<file path="config.mk">
export PLATFORM = ihp-sg13g2
export DESIGN_NAME = dqsw_lane_trainer_flat
export DESIGN_NICKNAME = d
export VERILOG_FILES = /design/src/rtl/dqsw_train_pkg.sv /design/src/rtl/dqsw_lane_trainer_if.sv /design/src/rtl/dqsw_sample_filter.sv /design/src/rtl/dqsw_lane_trainer.sv /design/src/flat_wrapper.sv
export SDC_FILE = /design/constraint.sdc
export NUM_CORES = 1
export LEC_CHECK = 0
export BUFFER_PORTS_ARGS = -buffer_cell sg13g2_buf_2
export CORE_MARGIN = 18
export CORE_UTILIZATION = 56
export DETAILED_ROUTE_END_ITERATION = 6
export HOLD_SLACK_MARGIN = 0.08
export PLACE_DENSITY = 0.8
export SETUP_SLACK_MARGIN = 0.15
export SYNTH_ARGS = -nofsm -noshare
export SYNTH_HDL_FRONTEND = slang
export SYNTH_SLANG_ARGS = --single-unit
export TNS_END_PERCENT = 10
</file>
<file path="constraint.sdc">
create_clock -name FAB_CLK -period 1.15 [get_ports FAB_CLK]
set_input_delay 0.345 -clock FAB_CLK [delete_from_list [all_inputs] [get_ports FAB_CLK]]
set_output_delay 0.345 -clock FAB_CLK [all_outputs]
set_load 0.02 [all_outputs]
</file>
<file path="src/rtl/dqsw_train_pkg.sv">
// rtl/dqsw_train_pkg.sv - shared state encoding and strobe constants for the DQSW lane trainer
package dqsw_train_pkg;

  typedef enum logic [2:0] {
    IDLE,
    LOAD,
    PULSE,
    SETTLE,
    SAMPLE,
    MOVE,
    DONE,
    FAIL
  } state_t;

  localparam logic [1:0] STROBE_TX = 2'b01;
  localparam logic [1:0] STROBE_OE = 2'b11;
  localparam logic [1:0] IDLE_TX   = 2'b00;

  localparam int FILTER_SAMPLES = 3;

endpackage

</file>
<file path="src/rtl/dqsw_lane_trainer_if.sv">
// rtl/dqsw_lane_trainer_if.sv - training-controller handshake plus lane IOD delay-line/TX/RX ports
interface dqsw_lane_trainer_if #(
  parameter int TAP_W = 8
);

  logic             start;
  logic             busy;
  logic             done;
  logic             pass;
  logic [TAP_W-1:0] tap_result;
  logic             DELAY_LINE_LOAD_0;
  logic             DELAY_LINE_MOVE_0;
  logic             DELAY_LINE_DIRECTION_0;
  logic             DELAY_LINE_OUT_OF_RANGE_0;
  logic             EYE_MONITOR_CLEAR_FLAGS_0;
  logic [1:0]       TX_DATA_0;
  logic [1:0]       OE_DATA_0;
  logic [1:0]       RX_DATA_0;

  modport master (
    input  start,
    input  DELAY_LINE_OUT_OF_RANGE_0,
    input  RX_DATA_0,
    output busy,
    output done,
    output pass,
    output tap_result,
    output DELAY_LINE_LOAD_0,
    output DELAY_LINE_MOVE_0,
    output DELAY_LINE_DIRECTION_0,
    output EYE_MONITOR_CLEAR_FLAGS_0,
    output TX_DATA_0,
    output OE_DATA_0
  );

  modport slave (
    output start,
    output DELAY_LINE_OUT_OF_RANGE_0,
    output RX_DATA_0,
    input  busy,
    input  done,
    input  pass,
    input  tap_result,
    input  DELAY_LINE_LOAD_0,
    input  DELAY_LINE_MOVE_0,
    input  DELAY_LINE_DIRECTION_0,
    input  EYE_MONITOR_CLEAR_FLAGS_0,
    input  TX_DATA_0,
    input  OE_DATA_0
  );

endinterface

</file>
<file path="src/rtl/dqsw_sample_filter.sv">
// rtl/dqsw_sample_filter.sv - 3-sample majority vote on write-leveling feedback (used with DQSW_TRAIN_FILTER_EN)
module dqsw_sample_filter
  import dqsw_train_pkg::*;
(
  input  logic clk,
  input  logic rst_n,
  input  logic clear,
  input  logic sample_en,
  input  logic sample,
  output logic last,
  output logic vote
);

  logic [1:0] cnt;
  logic [1:0] ones;
  logic [2:0] total;

  always_ff @(posedge clk or negedge rst_n) begin
    if (!rst_n) begin
      cnt  <= 2'd0;
      ones <= 2'd0;
    end else if (clear) begin
      cnt  <= 2'd0;
      ones <= 2'd0;
    end else if (sample_en) begin
      cnt  <= cnt + 2'd1;
      ones <= ones + {1'b0, sample};
    end
  end

  // Vote includes the sample being taken this cycle so the decision lands on the last SAMPLE.
  assign total = {1'b0, ones} + {2'b00, sample};
  assign last  = (cnt == 2'(FILTER_SAMPLES - 1));
  assign vote  = (total >= 3'd2);

endmodule

</file>
<file path="src/rtl/dqsw_lane_trainer.sv">
// rtl/dqsw_lane_trainer.sv - DQSW write-leveling tap sweep for one byte lane; DQSW_TRAIN_FILTER_EN enables majority filtering
module dqsw_lane_trainer
  import dqsw_train_pkg::*;
#(
  parameter int MAX_TAPS   = 128,
  parameter int TAP_W      = 8,
  parameter int SETTLE_CYC = 8
) (
  input  logic                 FAB_CLK,
  input  logic                 ARST_N,
  dqsw_lane_trainer_if.master  bus
);

  localparam int SET_W = (SETTLE_CYC > 1) ? $clog2(SETTLE_CYC + 1) : 1;

  state_t             state;
  state_t             next_state;
  logic [TAP_W-1:0]   tap_cnt;
  logic               seen_zero;
  logic [SET_W-1:0]   settle_cnt;
  logic               fb;
  logic               fb_last;
  logic               pass_q;
  logic [TAP_W-1:0]   tap_result_q;
  logic               unused_rx_hi;

  assign unused_rx_hi = bus.RX_DATA_0[1];

`ifdef DQSW_TRAIN_FILTER_EN
  logic tap_entry;

  always_ff @(posedge FAB_CLK or negedge ARST_N) begin
    if (!ARST_N) begin
      tap_entry <= 1'b0;
    end else if (state == LOAD || state == MOVE) begin
      tap_entry <= 1'b1;
    end else if (state == PULSE) begin
      tap_entry <= 1'b0;
    end
  end

  dqsw_sample_filter u_filter (
    .clk       (FAB_CLK),
    .rst_n     (ARST_N),
    .clear     (state == PULSE && tap_entry),
    .sample_en (state == SAMPLE),
    .sample    (bus.RX_DATA_0[0]),
    .last      (fb_last),
    .vote      (fb)
  );
`else
  assign fb      = bus.RX_DATA_0[0];
  assign fb_last = 1'b1;
`endif

  always_ff @(posedge FAB_CLK or negedge ARST_N) begin
    if (!ARST_N) begin
      state <= IDLE;
    end else begin
      state <= next_state;
    end
  end

  always_comb begin
    next_state = state;
    unique case (state)
      IDLE:    if (bus.start) next_state = LOAD;
      LOAD:    next_state = PULSE;
      PULSE:   next_state = SETTLE;
      SETTLE:  if (settle_cnt == SET_W'(SETTLE_CYC - 1)) next_state = SAMPLE;
      SAMPLE: begin
        if (!fb_last)                              next_state = PULSE;
        else if (fb && seen_zero)                  next_state = DONE;
        else if (tap_cnt == TAP_W'(MAX_TAPS - 1))  next_state = FAIL;
        else                                       next_state = MOVE;
      end
      MOVE:    next_state = bus.DELAY_LINE_OUT_OF_RANGE_0 ? FAIL : PULSE;
      DONE:    next_state = IDLE;
      FAIL:    next_state = IDLE;
      default: next_state = IDLE;
    endcase
  end

  always_ff @(posedge FAB_CLK or negedge ARST_N) begin
    if (!ARST_N) begin
      tap_cnt      <= '0;
      seen_zero    <= 1'b0;
      settle_cnt   <= '0;
      pass_q       <= 1'b0;
      tap_result_q <= '0;
    end else begin
      settle_cnt <= (state == SETTLE) ? settle_cnt + SET_W'(1) : '0;
      if (state == IDLE && bus.start) begin
        pass_q       <= 1'b0;
        tap_result_q <= '0;
      end
      if (state == LOAD) begin
        tap_cnt   <= '0;
        seen_zero <= 1'b0;
      end
      // A 1 only counts once a 0 has been seen, so a sweep starting past the edge keeps going.
      if (state == SAMPLE && fb_last) begin
        if (fb && seen_zero) begin
          pass_q       <= 1'b1;
          tap_result_q <= tap_cnt;
        end else if (!fb) begin
          seen_zero <= 1'b1;
        end
      end
      if (state == MOVE && !(&tap_cnt)) begin
        tap_cnt <= tap_cnt + TAP_W'(1);
      end
      if (next_state == FAIL) begin
        pass_q       <= 1'b0;
        tap_result_q <= '0;
      end
    end
  end

  // Outputs are registered from next_state so each strobe lines up with its state cycle.
  always_ff @(posedge FAB_CLK or negedge ARST_N) begin
    if (!ARST_N) begin
      bus.busy                      <= 1'b0;
      bus.done                      <= 1'b0;
      bus.DELAY_LINE_LOAD_0         <= 1'b0;
      bus.DELAY_LINE_MOVE_0         <= 1'b0;
      bus.DELAY_LINE_DIRECTION_0    <= 1'b0;
      bus.EYE_MONITOR_CLEAR_FLAGS_0 <= 1'b0;
      bus.TX_DATA_0                 <= IDLE_TX;
      bus.OE_DATA_0                 <= IDLE_TX;
    end else begin
      bus.busy                      <= (next_state != IDLE);
      bus.done                      <= (next_state == DONE) || (next_state == FAIL);
      bus.DELAY_LINE_LOAD_0         <= (next_state == LOAD);
      bus.DELAY_LINE_MOVE_0         <= (next_state == MOVE);
      bus.DELAY_LINE_DIRECTION_0    <= 1'b1;
      bus.EYE_MONITOR_CLEAR_FLAGS_0 <= (next_state == LOAD);
      bus.TX_DATA_0                 <= (next_state == PULSE) ? STROBE_TX : IDLE_TX;
      bus.OE_DATA_0                 <= (next_state == PULSE) ? STROBE_OE : IDLE_TX;
    end
  end

  assign bus.pass       = pass_q;
  assign bus.tap_result = tap_result_q;

endmodule
</file>
<file path="src/flat_wrapper.sv">
// flat-port wrapper written by rule: the top's interface ports become plain ports
module dqsw_lane_trainer_flat import dqsw_train_pkg::*;
#(
  parameter int MAX_TAPS   = 128,
  parameter int TAP_W      = 8,
  parameter int SETTLE_CYC = 8
)
  (FAB_CLK, ARST_N, bus_start, bus_DELAY_LINE_OUT_OF_RANGE_0, bus_RX_DATA_0, bus_busy, bus_done, bus_pass, bus_tap_result, bus_DELAY_LINE_LOAD_0, bus_DELAY_LINE_MOVE_0, bus_DELAY_LINE_DIRECTION_0, bus_EYE_MONITOR_CLEAR_FLAGS_0, bus_TX_DATA_0, bus_OE_DATA_0);
  dqsw_lane_trainer_if #(.TAP_W(TAP_W)) bus_i ();
  input  logic FAB_CLK;
  input  logic ARST_N;
  input wire logic [$bits(bus_i.start)-1:0] bus_start;
  input wire logic [$bits(bus_i.DELAY_LINE_OUT_OF_RANGE_0)-1:0] bus_DELAY_LINE_OUT_OF_RANGE_0;
  input wire logic [$bits(bus_i.RX_DATA_0)-1:0] bus_RX_DATA_0;
  output wire logic [$bits(bus_i.busy)-1:0] bus_busy;
  output wire logic [$bits(bus_i.done)-1:0] bus_done;
  output wire logic [$bits(bus_i.pass)-1:0] bus_pass;
  output wire logic [$bits(bus_i.tap_result)-1:0] bus_tap_result;
  output wire logic [$bits(bus_i.DELAY_LINE_LOAD_0)-1:0] bus_DELAY_LINE_LOAD_0;
  output wire logic [$bits(bus_i.DELAY_LINE_MOVE_0)-1:0] bus_DELAY_LINE_MOVE_0;
  output wire logic [$bits(bus_i.DELAY_LINE_DIRECTION_0)-1:0] bus_DELAY_LINE_DIRECTION_0;
  output wire logic [$bits(bus_i.EYE_MONITOR_CLEAR_FLAGS_0)-1:0] bus_EYE_MONITOR_CLEAR_FLAGS_0;
  output wire logic [$bits(bus_i.TX_DATA_0)-1:0] bus_TX_DATA_0;
  output wire logic [$bits(bus_i.OE_DATA_0)-1:0] bus_OE_DATA_0;
  assign bus_i.start = bus_start;
  assign bus_i.DELAY_LINE_OUT_OF_RANGE_0 = bus_DELAY_LINE_OUT_OF_RANGE_0;
  assign bus_i.RX_DATA_0 = bus_RX_DATA_0;
  assign bus_busy = bus_i.busy;
  assign bus_done = bus_i.done;
  assign bus_pass = bus_i.pass;
  assign bus_tap_result = bus_i.tap_result;
  assign bus_DELAY_LINE_LOAD_0 = bus_i.DELAY_LINE_LOAD_0;
  assign bus_DELAY_LINE_MOVE_0 = bus_i.DELAY_LINE_MOVE_0;
  assign bus_DELAY_LINE_DIRECTION_0 = bus_i.DELAY_LINE_DIRECTION_0;
  assign bus_EYE_MONITOR_CLEAR_FLAGS_0 = bus_i.EYE_MONITOR_CLEAR_FLAGS_0;
  assign bus_TX_DATA_0 = bus_i.TX_DATA_0;
  assign bus_OE_DATA_0 = bus_i.OE_DATA_0;
  dqsw_lane_trainer #(.MAX_TAPS(MAX_TAPS), .TAP_W(TAP_W), .SETTLE_CYC(SETTLE_CYC)) u_core (.FAB_CLK(FAB_CLK), .ARST_N(ARST_N), .bus(bus_i));
endmodule
</file>
==> results.sh, run 1 <==
export IMPL_synth_cell_types=30
export IMPL_tritoncts="done"
export IMPL_detail_route_iter0_violations=74
export IMPL_core_area_um2=4740
export IMPL_detail_route_first_pass_iterations=4
export IMPL_max_slew_violations=0
export IMPL_max_clock_freq_mhz=1010
export IMPL_cts_root_buffer_cell="sg13g2_buf_4"
export IMPL_die_height_um=106
export IMPL_synth_largest_area_cell="sg13g2_dfrbpq_1"
export IMPL_crit_path_start_kind="register"
export IMPL_finClkSkew_ns=0.00172
export IMPL_grt_util_all_layers_pct=6.30
export IMPL_cp_data_arrival_time_ns=1.09
export IMPL_post_layout_nonfiller_instances=218
export IMPL_antenna_found_initial=0
export IMPL_finalInstanceArea_um2=3240
export IMPL_hold_viol_final=0
export IMPL_synth_cells=166
export IMPL_initial_utilization_pct=58.4
export IMPL_setup_worst_path_end_class="register"
export IMPL_tap_cell_count=0
export IMPL_worstPathMaxFanout=6
export IMPL_post_layout_minimum_cycle_time_ns=0.990
export IMPL_peakVddDrop_v=0.00742
export IMPL_vias=1364
export IMPL_cts_max_level=3
export IMPL_fin_util_pct=68.3
export IMPL_clk_latency_ns=0.21
export IMPL_max_slew_margin_pct=91.3
export IMPL_multi_input_area_um2=1040
export IMPL_hold_path_startpoint="u_core.bus.tap_result[5]"
export IMPL_required_arrival_time_at_the_worst_endpoint_ns=1.25
export IMPL_worst_path_largest_cell_delay_ns=0.21
export IMPL_numPortBuffers=22
export IMPL_pins_over_their_fanout_limit=0
export IMPL_worst_slew_pin_transition_ns=0.218
export IMPL_post_route_drc_count=0
export IMPL_outcome="finished clean"
export IMPL_setup_viol=0
export IMPL_ant_nets=0
export IMPL_timing_worst_setup_path_type="reg -> reg"
export IMPL_startpoint="u_core.tap_cnt[1]"
export IMPL_ys_seq_area_share_pct=54.9
export IMPL_synth_top_area_share_pct=54.9
export IMPL_total_wire_length_after_detailed_routing_um=4820
export IMPL_p_leak_nw=109
export IMPL_register_area_um2=1530
export IMPL_numClockSinks=31
export IMPL_die_width_um=106
export IMPL_whs_ns=0.302
export IMPL_gp_congestion=0.455
export IMPL_final_setup_tns_ns=0
export IMPL_critical_path_cell_chain="nand3_1 > buf_2 > or4_1 > nand3_1 > and2_1"
export IMPL_worstReg2RegStart="u_core.tap_cnt[1]"
export IMPL_most_used_cell_along_the_critical_path="sg13g2_nand3_1"
export IMPL_grt_pass1_wl_um=7520
export IMPL_die_area_um2=11300
export IMPL_maxCapViolations=0
export IMPL_drive_above_1_share_pct=23.4
export IMPL_slowest_stage="sg13g2_dfrbpq_2"
export IMPL_route_detailed_wl_per_inst_um=22.1
export IMPL_power_density_cell_area_nw_per_um2=826
export IMPL_final_fill_count=244
export IMPL_place_detailed_hpwl_um=3370
export IMPL_crit_buf_inv=1
export IMPL_synth_warnings=1
export IMPL_synth_area_per_cell_um2=16.7
export IMPL_timing_hold_worst_class="reg -> reg"
export IMPL_grt_start_max_net_pins=9
export IMPL_number_of_antenna_repair_diodes=0
export IMPL_ios=25
export IMPL_layout_area_overhead_vs_synth_pct=16.9
export IMPL_first_global_vias=1279
export IMPL_nets_in_the_synthesized_netlist=172
export IMPL_cts_max_path_buffers=2
export IMPL_post_drt_via_cell_ratio=6.26
export IMPL_post_route_period_util_pct=86.1
export IMPL_synth_seq_cells=31
export IMPL_dpl_cell_area_um2=2970
export IMPL_placedCellCount=197
export IMPL_postCtsHoldBufs=0
export IMPL_synthFlopType="sg13g2_dfrbpq_1"
export IMPL_numCtsBuffers=9
export IMPL_clock_pin_slew_on_the_worst_setup_and_hold_paths_ns=0.04
export IMPL_core_rowCount=18
export IMPL_grt_remaining_overflow=0
export IMPL_top_family_by_delay_on_critical_path="simple AND/OR/NAND/NOR gates"
export IMPL_finalNetCount=225
export IMPL_leading_post_synthesis_cells_by_cell_area="sg13g2_dfrbpq_1 (55%), sg13g2_a21oi_1 (5.2%), sg13g2_nand3_1 (5.2%)"
export IMPL_synth_cell_area_um2=2770
export IMPL_rsz0062_at_grt="yes"
metrics by stage:
stage	setup slack, ns	power, mW
after global placement	0.0610	2.13
after CTS	0.131	2.67
final	0.160	2.67
after detailed placement	0.0136	2.14
after global routing	0.107	2.80
after floorplan	0.184	2.02
registers in the layout, indices dropped and copies added (netlist names):
signal and flops:
u_core.seen_zero 1, u_core.bus.busy 1, u_core.tap_cnt 8, u_core.bus.OE_DATA_0 1, u_core.bus.DELAY_LINE_MOVE_0 1, u_core.settle_cnt 4, u_core.bus.tap_result 8, u_core.bus.done 1
u_core.bus.DELAY_LINE_LOAD_0 1, u_core.state 3, u_core.bus.DELAY_LINE_DIRECTION_0 1, u_core.bus.pass 1
Yosys cell counts, drive strengths merged, types with 2 or more instances:
cell type  count
dfrbpq        31
nor2b          3
and3           3
and2           2
nand4          4
or2            2
inv            8
nand2         19
o21ai         10
nor2          13
a21oi         16
a21o           3
xnor2          2
a22oi          3
nand3         16
nor3           5
nand2b         5
buf           13
nand3b         2
placed cells by master (no fill, tap or decap):
cell             instances
sg13g2_buf_2            29
sg13g2_buf_1            24
sg13g2_dfrbpq_1         24
sg13g2_nand2_1          19
sg13g2_nand3_1          16
sg13g2_a21oi_1          16
sg13g2_buf_4            11
sg13g2_nor2_1           10
sg13g2_o21ai_1          10
sg13g2_inv_1             9
sg13g2_dfrbpq_2          7
sg13g2_nand2b_1          5
sg13g2_nor3_1            5
sg13g2_nand4_1           4
sg13g2_nor2b_1           3
sg13g2_and3_1            3
sg13g2_a21o_1            3
sg13g2_nor2_2            3
sg13g2_a22oi_1           3
sg13g2_xnor2_1           2
sg13g2_nand3b_1          2
sg13g2_and2_1            2
sg13g2_xor2_1            1
sg13g2_or4_1             1
sg13g2_and4_1            1
sg13g2_or3_1             1
sg13g2_or2_2             1
sg13g2_or2_1             1
sg13g2_tielo             1
sg13g2_tiehi             1
power by group:
group | internal, mW | switching [mW]
logic | 0.182 | 0.257
clock network | 0.288 | 0.229
registers | 1.64 | 0.0804
routing by layer:
metal   vias up  GRT usage (%)  routed length [um]  share of wire [%]
Metal2      607           17.5                2680                 56
Metal4        0              0                 295                6.1
Metal1      688              -                   -                  -
Metal3       69           8.84                1840                 38
Metal5        -              0                   0                  0
final timing paths:
check	slack, ns	to	cells past startpoint
min in group asynchronous	0.36	u_core.tap_cnt[0]	1
min	0.30	u_core.bus.tap_result[5]	2
max reg2reg	0.16	u_core.bus.done	5
min reg2reg	0.30	u_core.bus.tap_result[5]	2
max in group asynchronous	0.50	u_core.bus.pass	2
max	0.16	u_core.bus.done	5
layout make-up:
class / instances / area share (%)
Multi-Input combinational cell: 112 / 32.2
Clock buffer: 9 / 4.04
Timing Repair Buffer: 55 / 14.4
Tie cell: 2 / 0.449
Inverter: 8 / 1.35
Clock inverter: 1 / 0.168
Sequential cell: 31 / 47.3
cells by family after synthesis:
group	share of synthesized area (%)
AND/OR/NAND/NOR	24.8
other	0.525
buffers and inverters	7.15
flip-flops	54.9
XOR/XNOR	1.57
AO/OA/AOI/OAI	11.1
worst min-delay path, cell delays in order, from the launching register on:
cell	delay, ns
sg13g2_dfrbpq_1	0.18
sg13g2_nand3_1	0.04
sg13g2_a21oi_1	0.05
timing repair:
action / in CTS / in global routing
endpoints found under the setup margin: 16 / 20
setup buffers: 1 / 10
gates resized for setup: 5 / 13
pin swaps: 2 / 4
Note: power is estimated with default switching activity, not from simulation.
==> inputs of run 2 (changes only) <==
--- a/config.mk
+++ b/config.mk
@@ -5,7 +5,7 @@
 export SDC_FILE = /design/constraint.sdc
 export NUM_CORES = 1
 export LEC_CHECK = 0
-export BUFFER_PORTS_ARGS = -buffer_cell sg13g2_buf_2
+export BUFFER_PORTS_ARGS = -buffer_cell sg13g2_buf_1
 export CORE_MARGIN = 18
 export CORE_UTILIZATION = 56
 export DETAILED_ROUTE_END_ITERATION = 6
==> run 2 against run 1 <==
Utilization decreased by 1.6 points. Clock power increased by 3%. Critical path type unchanged. Highest routed layer unchanged. Cell count decreased by 3.7%. Wire length decreased by 3.1%. Worst setup slack improved by 0.011 ns. Clock skew increased by 0.0023 ns. Critical path depth unchanged.
==> results.sh, run 2 (same netlist as run 1, synthesis figures left out) <==
export IMPL_number_of_antenna_repair_diodes=0
export IMPL_critical_path_cell_chain="nand3b_1 > or3_1 > o21ai_1 > buf_4 > a21oi_1"
export IMPL_post_route_drc_count=0
export IMPL_grt_pass1_wl_um=7470
export IMPL_finalInstanceArea_um2=3160
export IMPL_drive_above_1_share_pct=15.7
export IMPL_clk_latency_ns=0.22
export IMPL_layout_area_overhead_vs_synth_pct=14.1
export IMPL_worst_path_largest_cell_delay_ns=0.22
export IMPL_top_layer="Metal4"
export IMPL_finalNetCount=217
export IMPL_post_layout_minimum_cycle_time_ns=0.978
export IMPL_route_detailed_wl_per_inst_um=22.2
export IMPL_setup_worst_path_end_class="register"
export IMPL_outcome="finished clean"
export IMPL_die_width_um=106
export IMPL_postCtsHoldBufs=0
export IMPL_core_area_um2=4740
export IMPL_antenna_found_initial=0
export IMPL_required_arrival_time_at_the_worst_endpoint_ns=1.24
export IMPL_post_drt_via_cell_ratio=6.21
export IMPL_cp_depth=5
export IMPL_max_clock_freq_mhz=1020
export IMPL_detail_route_first_pass_iterations=4
export IMPL_total_wire_length_after_detailed_routing_um=4670
export IMPL_crit_path_start_kind="register"
export IMPL_route_metal3_wl_um=1820
export IMPL_cts_root_buffer_cell="sg13g2_buf_4"
export IMPL_reg2reg_depth=5
export IMPL_top_family_by_delay_on_critical_path="simple AND/OR/NAND/NOR gates"
export IMPL_tritoncts="done"
export IMPL_maxCapViolations=0
export IMPL_fin_util_pct=66.7
export IMPL_pins_over_their_fanout_limit=0
export IMPL_timing_hold_worst_class="reg -> reg"
export IMPL_numCtsBuffers=9
export IMPL_detail_route_iter0_violations=55
export IMPL_final_setup_tns_ns=0
export IMPL_die_height_um=106
export IMPL_worst_slew_pin_transition_ns=0.193
export IMPL_grt_start_max_net_pins=9
export IMPL_slowest_stage="sg13g2_dfrbpq_2"
export IMPL_place_detailed_hpwl_um=3410
export IMPL_die_area_um2=11300
export IMPL_ios=25
export IMPL_max_slew_violations=0
export IMPL_max_slew_margin_pct=92.3
export IMPL_wl_metal2_um=2690
export IMPL_rsz0062_at_grt="yes"
export IMPL_tap_cell_count=0
export IMPL_peakVddDrop_v=0.00719
export IMPL_first_global_vias=1304
export IMPL_numClockSinks=31
export IMPL_gp_congestion=0.457
export IMPL_post_layout_total_power_mw=2.67
export IMPL_cp_data_arrival_time_ns=1.07
export IMPL_power_density_cell_area_nw_per_um2=847
export IMPL_post_route_period_util_pct=85.1
export IMPL_grt_remaining_overflow=0
export IMPL_cts_max_level=3
export IMPL_p_leak_nw=116
export IMPL_numPortBuffers=22
export IMPL_core_rowCount=18
export IMPL_clock_pin_slew_on_the_worst_setup_and_hold_paths_ns=0.04
export IMPL_mostFrequentLayoutCells="sg13g2_buf_1 (38), sg13g2_dfrbpq_1 (21), sg13g2_nand2_1 (19)"
export IMPL_crit_buf_inv=1
export IMPL_ant_nets=0
export IMPL_most_common_cell_after_layout_fill_and_taps_aside="sg13g2_buf_1"
export IMPL_dpl_cell_area_um2=2920
export IMPL_setup_viol=0
export IMPL_metal4_length_um=162
export IMPL_grt_util_all_layers_pct=6.29
export IMPL_cts_max_path_buffers=2
export IMPL_hold_viol_final=0
export IMPL_finClkSkew_ns=0.00405
export IMPL_timing_worst_setup_path_type="reg -> reg"
export IMPL_vias=1304
export IMPL_initial_utilization_pct=58.4
export IMPL_hold_depth=2
export IMPL_worstPathMaxFanout=8
[run 2: changes by cell type in the layout (fill, tap and decap cells not counted)]
| cell | before | now |
|---|---|---|
| sg13g2_buf_4 | 11 | 13 |
| sg13g2_dfrbpq_2 | 7 | 10 |
| sg13g2_dfrbpq_1 | 24 | 21 |
| sg13g2_buf_1 | 24 | 38 |
| sg13g2_nor2b_2 | 0 | 1 |
| sg13g2_nor2b_1 | 3 | 2 |
| sg13g2_buf_2 | 29 | 5 |
[run 2: final timing paths]
check | to | startpoint | slack (ns)
worst min-delay path | u_core.bus.tap_result[2] | u_core.bus.tap_result[2] | 0.30
min in group asynchronous | u_core.tap_cnt[0] | ARST_N | 0.49
worst max-delay path | u_core.bus.tap_result[5] | u_core.tap_cnt[5] | 0.17
max in group asynchronous | u_core.bus.pass | ARST_N | 0.47
worst min register to register | u_core.bus.tap_result[2] | u_core.bus.tap_result[2] | 0.30
worst max register to register | u_core.bus.tap_result[5] | u_core.tap_cnt[5] | 0.17
[run 2: what timing repair did]
action	CTS	global route
setup buffers	0	6
pin swaps	0	4
resized for setup	1	20
setup endpoints to repair	12	21
[run 2: power breakdown]
group          internal (mW)  total (mW)  switching (mW)
clock network          0.288       0.530           0.242
logic                  0.172       0.418           0.246
registers               1.64        1.73          0.0866
total                   2.10        2.67           0.575
[run 2: layout make-up]
class                      count  area [um2]
clock buffer                   9         131
timing repair buffer          47         379
sequential                    31        1540
multi-input combinational    112        1050
fill                         228        1580
inverter                       8        43.5
tie                            2        14.5
clock inverter                 1        5.44
[run 2: per-layer routing]
metal	vias to the layer above	global-route usage (%)
Metal2	603	17.2
Metal5	-	0
Metal1	671	-
Metal4	0	0
Metal3	30	9.03
[run 2: stage by stage]
| stage | setup slack, ns | hold slack, ns | std cells |
|---|---|---|---|
| finish | 0.172 | 0.300 | 210 |
| global placement | 0.0888 | 0.281 | 194 |
| detailed placement | 0.0679 | 0.295 | 194 |
| floorplan | 0.184 | 0.268 | 166 |
| CTS | 0.122 | 0.304 | 204 |
| global route | 0.111 | 0.321 | 210 |
[run 2: worst reg2reg max path: cells and delay by family, from the launching register on]
family,cells,stage delay [ns]
AND/OR/NAND/NOR,2,0.31
flip-flops,1,0.22
AO/OA/AOI/OAI,2,0.18
buffers and inverters,1,0.15
==> inputs of run 3 (changes only) <==
--- a/config.mk
+++ b/config.mk
@@ -6,11 +6,10 @@
 export NUM_CORES = 1
 export LEC_CHECK = 0
 export BUFFER_PORTS_ARGS = -buffer_cell sg13g2_buf_1
-export CORE_MARGIN = 18
-export CORE_UTILIZATION = 56
+export CORE_UTILIZATION = 40
 export DETAILED_ROUTE_END_ITERATION = 6
 export HOLD_SLACK_MARGIN = 0.08
-export PLACE_DENSITY = 0.8
+export PLACE_DENSITY = 0.59
 export SETUP_SLACK_MARGIN = 0.15
 export SYNTH_ARGS = -nofsm -noshare
 export SYNTH_HDL_FRONTEND = slang
==> run 3 against run 2 <==
Clock skew up 0.0031 ns. First-iteration DRC count rose by 75%. Register-to-register slack about the same. Largest cell class unchanged. Highest routed layer unchanged. Flip-flop and latch count is the same. Die area up 24%.
==> results.sh, run 3 (same netlist as run 1, synthesis figures left out) <==
export IMPL_first_global_vias=1240
export IMPL_final_fill_count=377
export IMPL_numCtsBuffers=9
export IMPL_worst_path_largest_cell_delay_ns=0.20
export IMPL_reg2reg_depth=6
export IMPL_layout_area_overhead_vs_synth_pct=15.6
export IMPL_drive_above_1_share_pct=15.4
export IMPL_ios=25
export IMPL_setup_worst_path_end_class="register"
export IMPL_top_family_by_delay_on_critical_path="simple AND/OR/NAND/NOR gates"
export IMPL_hold_depth=1
export IMPL_total_wire_length_after_detailed_routing_um=4770
export IMPL_timing_worst_setup_path_type="reg -> reg"
export IMPL_timing_hold_worst_class="reg -> reg"
export IMPL_crit_path_start_kind="register"
export IMPL_initial_utilization_pct=42.2
export IMPL_finClkSkew_ns=0.00712
export IMPL_worstPathMaxFanout=3
export IMPL_core_area_um2=6550
export IMPL_wl_metal2_um=2650
export IMPL_p_leak_nw=226
export IMPL_vias=1271
export IMPL_total_switching_power_uw=578
export IMPL_tritoncts="done"
export IMPL_required_arrival_time_at_the_worst_endpoint_ns=1.25
export IMPL_grt_pass1_wl_um=7460
export IMPL_metal4_length_um=134
export IMPL_numPortBuffers=22
export IMPL_grt_util_all_layers_pct=4.90
export IMPL_most_common_cell_after_layout_fill_and_taps_aside="sg13g2_buf_1"
export IMPL_power_density_cell_area_nw_per_um2=837
export IMPL_cts_root_buffer_cell="sg13g2_buf_4"
export IMPL_max_slew_violations=0
export IMPL_max_slew_margin_pct=92.4
export IMPL_grt_start_max_net_pins=9
export IMPL_route_metal3_wl_um=1990
export IMPL_mostFrequentLayoutCells="sg13g2_buf_1 (40), sg13g2_dfrbpq_1 (22), sg13g2_nand2_1 (19)"
export IMPL_numClockSinks=31
export IMPL_detail_route_iter0_violations=96
export IMPL_peakVddDrop_v=0.00585
export IMPL_cts_max_level=3
export IMPL_detail_route_first_pass_iterations=4
export IMPL_core_rowCount=21
export IMPL_share_comb_of_total_power_pct=15.4
export IMPL_gp_congestion=0.453
export IMPL_die_height_um=118
export IMPL_post_drt_via_cell_ratio=5.94
export IMPL_grt_remaining_overflow=0
export IMPL_cp_data_arrival_time_ns=1.07
export IMPL_final_setup_tns_ns=0
export IMPL_crit_buf_inv=2
export IMPL_clock_pin_slew_on_the_worst_setup_and_hold_paths_ns=0.04
export IMPL_place_detailed_hpwl_um=3340
export IMPL_cts_max_path_buffers=2
export IMPL_ant_nets=0
export IMPL_worstReg2RegStart="u_core.tap_cnt[0]"
export IMPL_antenna_found_initial=0
export IMPL_hold_viol_final=0
export IMPL_post_route_drc_count=0
export IMPL_clk_latency_ns=0.22
export IMPL_setup_viol=0
export IMPL_hold_path_startpoint="u_core.settle_cnt[0]"
export IMPL_power_frac_seq_pct=64.4
export IMPL_finalNetCount=221
export IMPL_cp_depth=6
export IMPL_whs_ns=0.297
export IMPL_maxCapViolations=0
export IMPL_slowest_stage="sg13g2_dfrbpq_1"
export IMPL_rsz0062_at_grt="yes"
export IMPL_power_internal_mw=2.10
export IMPL_outcome="finished clean"
export IMPL_most_used_cell_along_the_critical_path="sg13g2_nor3_1"
export IMPL_max_clock_freq_mhz=1030
export IMPL_number_of_antenna_repair_diodes=0
export IMPL_route_detailed_wl_per_inst_um=22.3
export IMPL_post_layout_minimum_cycle_time_ns=0.969
export IMPL_worst_slew_pin_transition_ns=0.189
export IMPL_critical_path_cell_chain="nand3_1 > buf_2 > buf_4 > or2_2 > nor3_1 > nor3_1"
export IMPL_die_area_um2=14000
export IMPL_tap_cell_count=0
export IMPL_post_route_period_util_pct=84.3
export IMPL_p_clk_share_pct=20.1
export IMPL_pins_over_their_fanout_limit=0
export IMPL_postCtsHoldBufs=0
export IMPL_startpoint="u_core.tap_cnt[0]"
export IMPL_die_width_um=118
export IMPL_power_share_switching_pct=21.6
[run 3: repair_timing]
item                                    CTS  global route
pin swaps                                 1             5
resized for setup                         2            12
gates cloned                              0             0
setup buffers                             0            11
endpoints found under the setup margin   15            20
[run 3: worst paths after layout]
check / endpoint / slack [ns]
worst max-delay path: u_core.tap_cnt[5] / 0.18
worst max register to register: u_core.tap_cnt[5] / 0.18
max in group asynchronous: u_core.bus.DELAY_LINE_MOVE_0 / 0.49
min in group asynchronous: u_core.tap_cnt[5] / 0.44
worst min-delay path: u_core.settle_cnt[0] / 0.30
worst min register to register: u_core.settle_cnt[0] / 0.30
[run 3: final cells by class]
cell class / count / area, um2 / share of cell area (%)
Multi-Input combinational cell: 112 / 1040 / 32.6
Inverter: 8 / 43.5 / 1.36
Tie cell: 2 / 14.5 / 0.454
Clock buffer: 9 / 131 / 4.08
Sequential cell: 31 / 1530 / 48.0
Clock inverter: 1 / 5.44 / 0.170
Timing Repair Buffer: 51 / 426 / 13.3
[run 3: stage by stage]
| step | std cells | setup WS, ns | util [%] | power, mW | area, um2 |
|---|---|---|---|---|---|
| finish | 214 | 0.181 | 48.8 | 2.68 | 3200 |
| detailed placement | 193 | 0.0667 | 44.9 | 2.13 | 2940 |
| CTS | 203 | 0.131 | 47.0 | 2.68 | 3080 |
| global placement | 193 | 0.0960 | 44.9 | 2.12 | 2940 |
| floorplan | 166 | 0.184 | - | 2.02 | 2770 |
| global route | 214 | 0.117 | 48.8 | 2.81 | 3200 |
[run 3: per-layer routing]
layer | up-vias | share of wire, % | global-route usage [%]
Metal4 | 0 | 2.8 | 0
Metal3 | 31 | 42 | 7.14
Metal1 | 680 | - | -
Metal2 | 560 | 55 | 13.3
Metal5 | - | 0 | 0
[run 3: worst reg2reg max path, stage delays in order, from the launching register on]
cell and delay, ns:
sg13g2_dfrbpq_1 0.20, sg13g2_nand3_1 0.11, sg13g2_buf_2 0.11, sg13g2_buf_4 0.08, sg13g2_or2_2 0.15, sg13g2_nor3_1 0.14, sg13g2_nor3_1 0.07
[run 3: power groups by stage]
stage	clock (mW)	sequential (mW)	combinational, mW
2_1_floorplan	0	1.71	0.309
3_3_place_gp	0	1.73	0.394
3_5_place_dp	0	1.73	0.402
4_1_cts	0.553	1.72	0.407
5_1_grt	0.603	1.74	0.463
6_report	0.539	1.73	0.413
